$ cat src/rtl/cpu_pkg.sv
// Shared fetch-stage constants, request FSM encoding and queue entry layouts.
package cpu_pkg;

   localparam logic [31:0] DEF_RESET_PC = 32'h0000_3000;
   localparam int          INSN_W       = 32;
   localparam logic [31:0] PC_STEP      = 32'd4;
   localparam logic [31:0] LINK_OFS     = 32'd8;

   typedef enum logic {
      S_IDLE = 1'b0,
      S_REQ  = 1'b1
   } req_state_t;

   // Request waiting for its imem response; tag is the epoch it was issued in.
   typedef struct packed {
      logic [31:0] addr;
      logic        tag;
   } pend_t;

   typedef struct packed {
      logic [31:0]       pc;
      logic [INSN_W-1:0] data;
   } obuf_t;

   function automatic logic [31:0] word_align(input logic [31:0] a);
      return {a[31:2], 2'b00};
   endfunction

endpackage

$ cat src/rtl/fetch_fifo.sv
// Synchronous FIFO with flush; head entry visible combinationally, push accepted when full only alongside a pop.
// Flush empties the queue and overrides any push/pop in the same cycle.
module fetch_fifo #(
   parameter int W  = 32,
   parameter int D  = 2,
   parameter int CW = 3
) (
   input  logic          clk,
   input  logic          rst_n,
   input  logic          i_push,
   input  logic [W-1:0]  i_push_dat,
   input  logic          i_pop,
   input  logic          i_flush,
   output logic [W-1:0]  o_head_dat,
   output logic [CW-1:0] o_count
);

   localparam int PW = (D > 1) ? $clog2(D) : 1;

   logic [W-1:0]  r_mem [D];
   logic [PW-1:0] r_wr;
   logic [PW-1:0] r_rd;
   logic [CW-1:0] r_cnt;
   logic          w_empty;
   logic          w_full;
   logic          w_do_push;
   logic          w_do_pop;

   function automatic logic [PW-1:0] ptr_next(input logic [PW-1:0] p);
      return (p == PW'(D - 1)) ? '0 : p + PW'(1);
   endfunction

   assign w_empty   = (r_cnt == '0);
   assign w_full    = (r_cnt == CW'(D));
   assign w_do_pop  = i_pop & ~w_empty & ~i_flush;
   assign w_do_push = i_push & ~i_flush & (~w_full | w_do_pop);

   always_ff @(posedge clk) begin
      if (!rst_n || i_flush) begin
         r_wr  <= '0;
         r_rd  <= '0;
         r_cnt <= '0;
      end else begin
         if (w_do_push) r_wr <= ptr_next(r_wr);
         if (w_do_pop)  r_rd <= ptr_next(r_rd);
         if (w_do_push && !w_do_pop)      r_cnt <= r_cnt + CW'(1);
         else if (w_do_pop && !w_do_push) r_cnt <= r_cnt - CW'(1);
      end
   end

   always_ff @(posedge clk) begin
      if (w_do_push) r_mem[r_wr] <= i_push_dat;
   end

   assign o_head_dat = r_mem[r_rd];
   assign o_count    = r_cnt;

endmodule

$ cat src/rtl/if_fetch.sv
// Fetch stage: credit-limited in-order imem fetches, epoch-tagged so a redirect discards all younger work.
// Response reaches decode 1 cycle later; imem request held under backpressure, decode stall throttles via credits.
module if_fetch
   import cpu_pkg::*;
#(
   parameter logic [31:0] RESET_PC = DEF_RESET_PC,
   parameter int          DEPTH    = 2
) (
   input  logic        clk,
   input  logic        rst_n,
   input  logic        redirect,
   input  logic [31:0] redirect_pc,
   output logic        imem_req_valid,
   input  logic        imem_req_ready,
   output logic [31:0] imem_req_addr,
   input  logic        imem_rsp_valid,
   input  logic [31:0] imem_rsp_data,
   output logic        inst_valid,
   input  logic        inst_ready,
   output logic [31:0] inst_data,
   output logic [31:0] inst_pc,
   output logic [31:0] inst_pcplus8,
   output logic        align_err
);

   localparam int CW = 3;

   req_state_t    r_state;
   logic [31:0]   r_pc;
   logic [31:0]   r_req_addr;
   logic          r_req_valid;
   logic          r_req_tag;
   logic          r_epoch;
   logic          r_align_err;
   logic [CW-1:0] r_credits;

   pend_t         w_pend_din;
   pend_t         w_pend_head;
   logic [CW-1:0] w_pend_cnt;
   obuf_t         w_obuf_din;
   obuf_t         w_obuf_head;
   logic [CW-1:0] w_obuf_cnt;

   logic          w_req_hs;
   logic          w_rsp;
   logic          w_rsp_keep;
   logic          w_rsp_drop;
   logic          w_pop;
   logic          w_can_issue;
   logic [CW-1:0] w_release;
   logic [CW-1:0] w_credits_mid;

   assign w_req_hs   = r_req_valid & imem_req_ready;
   assign w_rsp      = imem_rsp_valid & (w_pend_cnt != '0);
   // A response landing with a redirect belongs to the discarded path whatever its tag.
   assign w_rsp_keep = w_rsp & (w_pend_head.tag == r_epoch) & ~redirect;
   assign w_rsp_drop = w_rsp & ~w_rsp_keep;
   assign w_pop      = inst_valid & inst_ready;

   // Flush returns every buffered credit at once; a simultaneous pop is already inside that count.
   assign w_release     = redirect ? w_obuf_cnt : CW'(w_pop);
   assign w_credits_mid = r_credits - w_release - CW'(w_rsp_drop);
   assign w_can_issue   = ~redirect & (w_credits_mid < CW'(DEPTH))
                        & ((r_state == S_IDLE) | w_req_hs);

   assign w_pend_din = {r_req_addr, r_req_tag};
   assign w_obuf_din = {w_pend_head.addr, imem_rsp_data};

   fetch_fifo #(.W($bits(pend_t)), .D(DEPTH), .CW(CW)) u_pend (
      .clk        (clk),
      .rst_n      (rst_n),
      .i_push     (w_req_hs),
      .i_push_dat (w_pend_din),
      .i_pop      (w_rsp),
      .i_flush    (1'b0),
      .o_head_dat (w_pend_head),
      .o_count    (w_pend_cnt)
   );

   fetch_fifo #(.W($bits(obuf_t)), .D(DEPTH), .CW(CW)) u_obuf (
      .clk        (clk),
      .rst_n      (rst_n),
      .i_push     (w_rsp_keep),
      .i_push_dat (w_obuf_din),
      .i_pop      (w_pop),
      .i_flush    (redirect),
      .o_head_dat (w_obuf_head),
      .o_count    (w_obuf_cnt)
   );

   always_ff @(posedge clk) begin
      if (!rst_n) begin
         r_state     <= S_IDLE;
         r_pc        <= RESET_PC;
         r_req_addr  <= '0;
         r_req_valid <= 1'b0;
         r_req_tag   <= 1'b0;
         r_epoch     <= 1'b0;
         r_align_err <= 1'b0;
         r_credits   <= '0;
      end else begin
         r_align_err <= redirect & (|redirect_pc[1:0]);
         r_credits   <= w_credits_mid + CW'(w_can_issue);
         if (redirect) begin
            r_epoch <= ~r_epoch;
            r_pc    <= word_align(redirect_pc);
         end else if (w_can_issue) begin
            r_pc <= r_pc + PC_STEP;
         end
         case (r_state)
            S_IDLE: begin
               if (w_can_issue) begin
                  r_state     <= S_REQ;
                  r_req_valid <= 1'b1;
                  r_req_addr  <= r_pc;
                  r_req_tag   <= r_epoch;
               end
            end
            S_REQ: begin
               if (w_req_hs) begin
                  if (w_can_issue) begin
                     r_req_addr <= r_pc;
                     r_req_tag  <= r_epoch;
                  end else begin
                     r_state     <= S_IDLE;
                     r_req_valid <= 1'b0;
                  end
               end
            end
            default: begin
               r_state     <= S_IDLE;
               r_req_valid <= 1'b0;
            end
         endcase
      end
   end

   assign imem_req_valid = r_req_valid;
   assign imem_req_addr  = r_req_addr;
   assign align_err      = r_align_err;
   assign inst_valid     = (w_obuf_cnt != '0);
   assign inst_data      = inst_valid ? w_obuf_head.data : '0;
   assign inst_pc        = inst_valid ? w_obuf_head.pc : '0;
   assign inst_pcplus8   = inst_valid ? (w_obuf_head.pc + LINK_OFS) : '0;

endmodule

$ cat config.mk
export PLATFORM = ihp-sg13g2
export DESIGN_NAME = if_fetch
export DESIGN_NICKNAME = d
export VERILOG_FILES = /design/src/rtl/cpu_pkg.sv /design/src/rtl/fetch_fifo.sv /design/src/rtl/if_fetch.sv
export SDC_FILE = /design/constraint.sdc
export NUM_CORES = 1
export LEC_CHECK = 0
export BUFFER_PORTS_ARGS = -buffer_cell sg13g2_buf_2
export CAP_MARGIN = 10
export CORE_MARGIN = 35
export CORE_UTILIZATION = 45
export CTS_CLUSTER_SIZE = 6
export DETAILED_ROUTE_END_ITERATION = 10
export PLACE_DENSITY = 0.66
export SLEW_MARGIN = 15
export SYNTH_ARGS = -nofsm -noshare
export SYNTH_HDL_FRONTEND = slang
export SYNTH_SLANG_ARGS = --single-unit
$ cat constraint.sdc
create_clock -name clk -period 2 [get_ports clk]
set_input_delay 0.4 -clock clk [delete_from_list [all_inputs] [get_ports clk]]
set_output_delay 0.4 -clock clk [all_outputs]
set_load 0.1 [all_outputs]
==> flow_summary.toml, run 1 <==
[floorplanning]
start_util = 0.457
fp.dieW_um = 304
die_height_um = 304
io_pins = 201
num_tap_cells = 0
rows = 61
core_um2 = 53800
die_area_um2 = 92200

[pwr]
worst_ir_drop_vdd_mv = 10.5
finalPower_w = 0.0148
power.leakage_nw = 1490
power_density_nw_per_um2 = 422

[place]
hpwl_um = 44100
place_congestion = 0.551
dpl_worst_slack_ns = -0.0319
port_buffers = 194

[global_route]
gr-total-overflow = 0
grt_pass1_wl_um = 83300
antenna_found_initial = 0
grt_max_degree = 9
grtUsageTotal = 0.0763
first_global_vias = 11565

[synthesis]
synth_seq_area_share = 0.530
yosys_warnings = 1
synth_top_area_frac = 0.530
yosysTopAreaCell = "dfrbpq_1"
synthDistinctLibCells = 35
avgSynthCellArea_um2 = 17.6
synth-seq-cells = 266
synth_cells = 1393
synth_area_um2 = 24600
synthTopCellsByArea = "dfrbpq_1 53%, mux2_1 11%, a21oi_1 5.4%, nand2_1 5.0%, o21ai_1 3.9%"
ys.flop_type = "dfrbpq_1"

[clock_network]
clk_path_buf_depth = 3
root_buffer = "buf_8"
cts_htree_levels = 3
cts_tree = "done"
clkTransAtPathRegs_ns = 0.02
clk_latency_ns = 0.32
clkSinkCount = 266
ctsHoldBuffers = 0
numCtsBuffers = 54

[critical_path]
crit_buf_inv = 7
path_delay_family = "buffers and inverters"
crit_required_ns = 1.60
path_max_fanout = 6
worstSetupStartpointType = "flip-flop"
critPathKind = "reg2out"
critical_path.max_stage_delay_ns = 0.20
endpoint_kind = "output pin"
arrival_ns = 1.83
cpMaxStageDelayCell = "dfrbpq_2"
cp_cell_sequence = "buf_8, mux2_1, and3_1, nand4_1, buf_4, buf_1, buf_4, nor2b_2, buf_2, buf_1, xnor2_1, nor2_2, buf_16"

[drt]
drt-initial-drc-count = 553
metal4_length_um = 1100
dr_total_vias = 11114
drc = 0
drtPass1Iterations = 5
via_per_inst = 5.52
highest_layer = "Metal5"
routed_wl_um = 55400
ant_nets = 0
routedWlPerCell_um = 27.5
wl_metal2_um = 28600
wl_metal3_um = 25600

[timing]
tightest_slew_ns = 0.308
final-setup-viol-count = 24
fin_skew_ns = 0.0115
finalWorstSetupSlack_ns = -0.235
fin_crit_sh = 1.12
slew_violations = 0
hold_viol_final = 0
drv_fanout = 0
finalWorstPathRequiredPeriod_ns = 2.23
max_freq_mhz = 447
rsz0062_at_grt = "yes"
hold_slack_ns = 0.263
max_slew_margin = 0.877

[run_status]
status = "complete, but fails checks"
violations = "setup timing"

[finish]
insertedDiodeCount = 0
final_nets = 2080
drive_gt1_frac = 0.205
area_growth_pct = 43.0

[hold_path]
hold_class = "in2reg"

[run]
drv_cap = 0
[area by class of cell]
| type | count | area (um^2) |
|---|---|---|
| clock buffer | 57 | 2390 |
| clock inverter | 1 | 10.9 |
| fill | 2537 | 18600 |
| inverter | 24 | 140 |
| multi-input combinational | 984 | 10800 |
| sequential | 266 | 13000 |
| tie | 272 | 1970 |
| timing repair buffer | 408 | 6850 |
[report_power, final]
part	internal (W)	switching (W)
registers	0.00784	0.000208
clock network	0.00380	0.00171
logic	0.000514	0.000751
[Yosys cell counts (2+ instances only)]
cell type,count
a221oi_1,3
buf_4,9
inv_1,21
nor4_1,13
nand2b_1,42
mux2_1,152
xnor2_1,27
nor2_1,54
buf_2,34
nor2b_1,51
nor3_2,2
and2_1,36
a21oi_1,145
nand3_1,59
nor3_1,29
nand3b_1,9
a22oi_1,9
or3_1,2
nand2_1,171
nand4_1,17
and3_1,16
inv_2,3
xor2_1,14
dfrbpq_1,266
and4_1,5
buf_1,73
a21o_1,12
o21ai_1,107
or2_1,6
[state kept, by name (all words and copies together) (netlist names), named ones only]
signal / flops
r_req_tag: 1
u_obuf.r_mem: 124
u_pend.r_wr: 1
u_pend.o_count: 3
u_pend.r_rd: 1
u_pend.r_mem: 62
r_credits: 3
r_pc: 30
u_obuf.r_wr: 1
u_obuf.r_rd: 1
imem_req_valid: 1
r_epoch: 1
r_state: 1
align_err: 1
u_obuf.o_count: 3
imem_req_addr: 30
[cell usage in the layout (no fill, tap or decap), types with 25 or more instances in the layout]
cell type  count
tiehi        266
buf_4         25
dfrbpq_1     264
nand3_1       59
buf_1        142
buf_2        139
o21ai_1      107
nand2_1      166
buf_8         29
buf_16       130
nor2_1        40
a21oi_2       38
a21oi_1      107
nand2b_1      42
nor2b_1       48
mux2_1       152
and2_1        30
xnor2_1       27
[worst reg2reg max path: stages (launching register included)]
cell and delay (ns):
dfrbpq_1 0.21, inv_2 0.06, nand2_2 0.07, nor2_2 0.14
inv_4 0.07, and2_1 0.09, a22oi_1 0.13, and4_1 0.31
buf_1 0.19, buf_1 0.18, nand3_1 0.14, a21oi_1 0.08
[stage by stage]
stage / cells / instance area, um^2 / util / TNS (ns)
floorplan: 1663 / 26900 / - / -0.377
global placement: 1905 / 31900 / 0.593 / 0
detailed placement: 1905 / 31900 / 0.593 / -0.0543
CTS: 1998 / 34900 / 0.648 / -3.06
global route: 2012 / 35200 / 0.654 / -6.75
finish: 2012 / 35200 / 0.654 / -3.08
[final timing paths]
path	from	end	slack (ns)	depth (start not counted)
max	flip-flop	inst_pcplus8[15]	-0.23	13
min	redirect_pc[1]	align_err	0.26	3
max reg2reg	u_obuf.o_count[2]	imem_req_addr[17]	0.21	11
min reg2reg	u_obuf.r_mem[0][61]	u_obuf.r_mem[0][61]	0.28	2
[per-layer routing]
metal,GRT usage,vias to the layer above
Metal5,0,-
Metal4,0.000408,2
Metal3,0.130,216
Metal2,0.179,4931
Metal1,-,5965
[logic make-up after synthesis]
| kind of cell | share of synthesized area |
|---|---|
| xor gates and xnor gates | 0.0242 |
| other | 0.000591 |
| DFF | 0.530 |
| AOI/OAI and AO/OA | 0.105 |
| muxes | 0.112 |
| and+or+nand+nor | 0.182 |
| buffers and inverters | 0.0459 |
[what timing repair did]
item | CTS | global route
endpoints found under the setup margin | 70 | 72
setup buffers | 35 | 19
gates resized for setup | 72 | 34
pin swaps | 26 | 28
hold endpoints to repair | 0 | 0
Power figures use the tool's default switching activity.
==> run 2: changes to the inputs <==
--- a/config.mk
+++ b/config.mk
@@ -7,11 +7,14 @@
 export LEC_CHECK = 0
 export BUFFER_PORTS_ARGS = -buffer_cell sg13g2_buf_2
 export CAP_MARGIN = 10
+export CELL_PAD_IN_SITES_DETAIL_PLACEMENT = 0
+export CELL_PAD_IN_SITES_GLOBAL_PLACEMENT = 1
 export CORE_MARGIN = 35
 export CORE_UTILIZATION = 45
+export CTS_CLUSTER_DIAMETER = 120
 export CTS_CLUSTER_SIZE = 6
 export DETAILED_ROUTE_END_ITERATION = 10
-export PLACE_DENSITY = 0.66
+export PLACE_DENSITY_LB_ADDON = 0.1
 export SLEW_MARGIN = 15
 export SYNTH_ARGS = -nofsm -noshare
 export SYNTH_HDL_FRONTEND = slang
==> run 2 against run 1 <==
  * The flow still finishes with violations (setup timing)
  * Sequential power about the same
  * Clock skew down 0.0014 ns
  * Non-clock buffer count grew 2
  * Hold slack improved by 0.010 ns
  * Clock power hardly changed
  * Critical endpoint is now inst_pcplus8[31]
==> flow_summary.toml, run 2 (synthesis results as in run 1) <==
[run_status]
status = "complete, but fails checks"
violations = "setup timing"

[pwr]
power_density_nw_per_um2 = 430
pwr-share-clk = 0.372
p_sw_frac = 0.180
worst_ir_drop_vdd_mv = 6.04
finalPower_w = 0.0148
p_int_w = 0.0122
p_comb_frac = 0.085
p_switching_w = 0.00267
power_frac_seq = 0.543
power.leakage_nw = 1490

[critical_path]
worstSetupStartpointType = "flip-flop"
endpoint_kind = "output pin"
cp_cell_sequence = "buf_8, mux2_1, and3_1, nand4_1, buf_2, buf_8, nor3_2, nand3_1, xnor2_1, nor2_2, buf_16"
crit_buf_inv = 4
path_max_fanout = 6
path_common_cell = "buf_8"
cpMaxStageDelayCell = "dfrbpq_2"
critical_path.max_stage_delay_ns = 0.23
r2r_start = "u_obuf.o_count[0]"
reg2reg_setup_slack_ns = 0.22
arrival_ns = 1.85
crit_required_ns = 1.60
critPathKind = "reg2out"
path_delay_family = "simple AND/OR/NAND/NOR gates"

[floorplanning]
die_height_um = 304
io_pins = 201
fp.dieW_um = 304
die_area_um2 = 92200
core_um2 = 53800
num_tap_cells = 0
rows = 61
start_util = 0.457

[drt]
highest_layer = "Metal4"
dr_total_vias = 10900
metal4_length_um = 459
wl_metal3_um = 25800
drc = 0
drt-initial-drc-count = 397
drtPass1Iterations = 4
routed_wl_um = 54300
via_per_inst = 5.41
routedWlPerCell_um = 26.9
ant_nets = 0
wl_metal2_um = 28000

[timing]
final-setup-viol-count = 23
rsz0062_at_grt = "yes"
max_freq_mhz = 445
fin_crit_sh = 1.12
drv_fanout = 0
hold_slack_ns = 0.273
fin_skew_ns = 0.0101
finalSetupTns_ns = -4.13
slew_violations = 0
finalWorstPathRequiredPeriod_ns = 2.25
finalWorstSetupSlack_ns = -0.247
hold_viol_final = 0
max_slew_margin = 0.871
tightest_slew_ns = 0.324

[global_route]
gr-total-overflow = 0
antenna_found_initial = 0
grt_max_degree = 9
grt_pass1_wl_um = 81800
first_global_vias = 11737
grtUsageTotal = 0.0747

[finish]
final_cell_mix = "266 x tiehi, 265 x dfrbpq_1, 168 x nand2_1"
insertedDiodeCount = 0
drive_gt1_frac = 0.203
largest_register_ffs = 124
top_register = "u_obuf.r_mem"
final_nets = 2082
final_common_cell = "tiehi"
area_growth_pct = 40.5
reg_top3 = "u_obuf.r_mem x124, u_pend.r_mem x62"

[hold_path]
hold_class = "in2reg"
hold_start = "redirect_pc[2]"

[place]
hpwl_um = 43900
port_buffers = 194
place_congestion = 0.548

[run]
drv_cap = 0

[clock_network]
clkTransAtPathRegs_ns = 0.03
clk_latency_ns = 0.31
cts_tree = "done"
cts_htree_levels = 3
root_buffer = "buf_8"
numCtsBuffers = 54
clk_path_buf_depth = 3
clkSinkCount = 266
[run 2: changes by cell type in the layout (fill, tap and decap cells not counted), sizes merged]
cell	before	now
buf	465	467
[run 2: power groups by stage]
stage | sequential, W | clock [W] | combinational, W
5_1_grt | 0.00809 | 0.00577 | 0.00139
3_3_place_gp | 0.00810 | 0 | 0.00123
2_1_floorplan | 0.00817 | 0 | 0.000801
3_5_place_dp | 0.00811 | 0 | 0.00125
6_report | 0.00805 | 0.00552 | 0.00126
4_1_cts | 0.00806 | 0.00558 | 0.00126
[run 2: repair_timing]
action / CTS / global route
endpoints found under the setup margin: 71 / 88
setup buffers: 17 / 8
pin swaps: 22 / 14
resized for setup: 96 / 36
endpoints found under the hold margin: 0 / 0
hold buffers: 0 / 0
[run 2: worst reg2reg max path, delay by kind of cell (launching register included)]
| kind | cells | stage delay [ns] |
|---|---|---|
| flops | 1 | 0.21 |
| simple gates | 5 | 0.69 |
| buf+inv | 5 | 0.53 |
| compound gates | 2 | 0.22 |
[run 2: path summary, 6_finish.rpt]
check,cells past startpoint,endpoint
min reg2reg,2,u_obuf.r_mem[0][63]
min,3,r_pc[2]
max,11,inst_pcplus8[31]
max reg2reg,12,imem_req_addr[19]
[run 2: per-layer routing]
layer | global-route usage | up-vias
Metal4 | 0 | 0
Metal3 | 0.132 | 93
Metal2 | 0.171 | 4839
Metal1 | - | 5968
Metal5 | 0 | -
[run 2: metrics by stage]
stage                     area [um^2]  setup WS [ns]  std cells   util
after floorplan                 26900         -0.341       1663      -
after global placement          31200         0.0325       1933  0.580
after detailed placement        31200        -0.0113       1933  0.580
after CTS                       34300         -0.257       2007  0.637
after global routing            34500         -0.457       2014  0.642
final                           34500         -0.247       2014  0.642
[run 2: area by class of cell]
| type | count | area [um^2] |
|---|---|---|
| Timing Repair Buffer | 410 | 6220 |
| Sequential cell | 266 | 13000 |
| Inverter | 24 | 140 |
| Clock buffer | 57 | 2390 |
| Fill cell | 2632 | 19300 |
| Multi-Input combinational cell | 984 | 10800 |
| Clock inverter | 1 | 10.9 |
| Tie cell | 272 | 1970 |
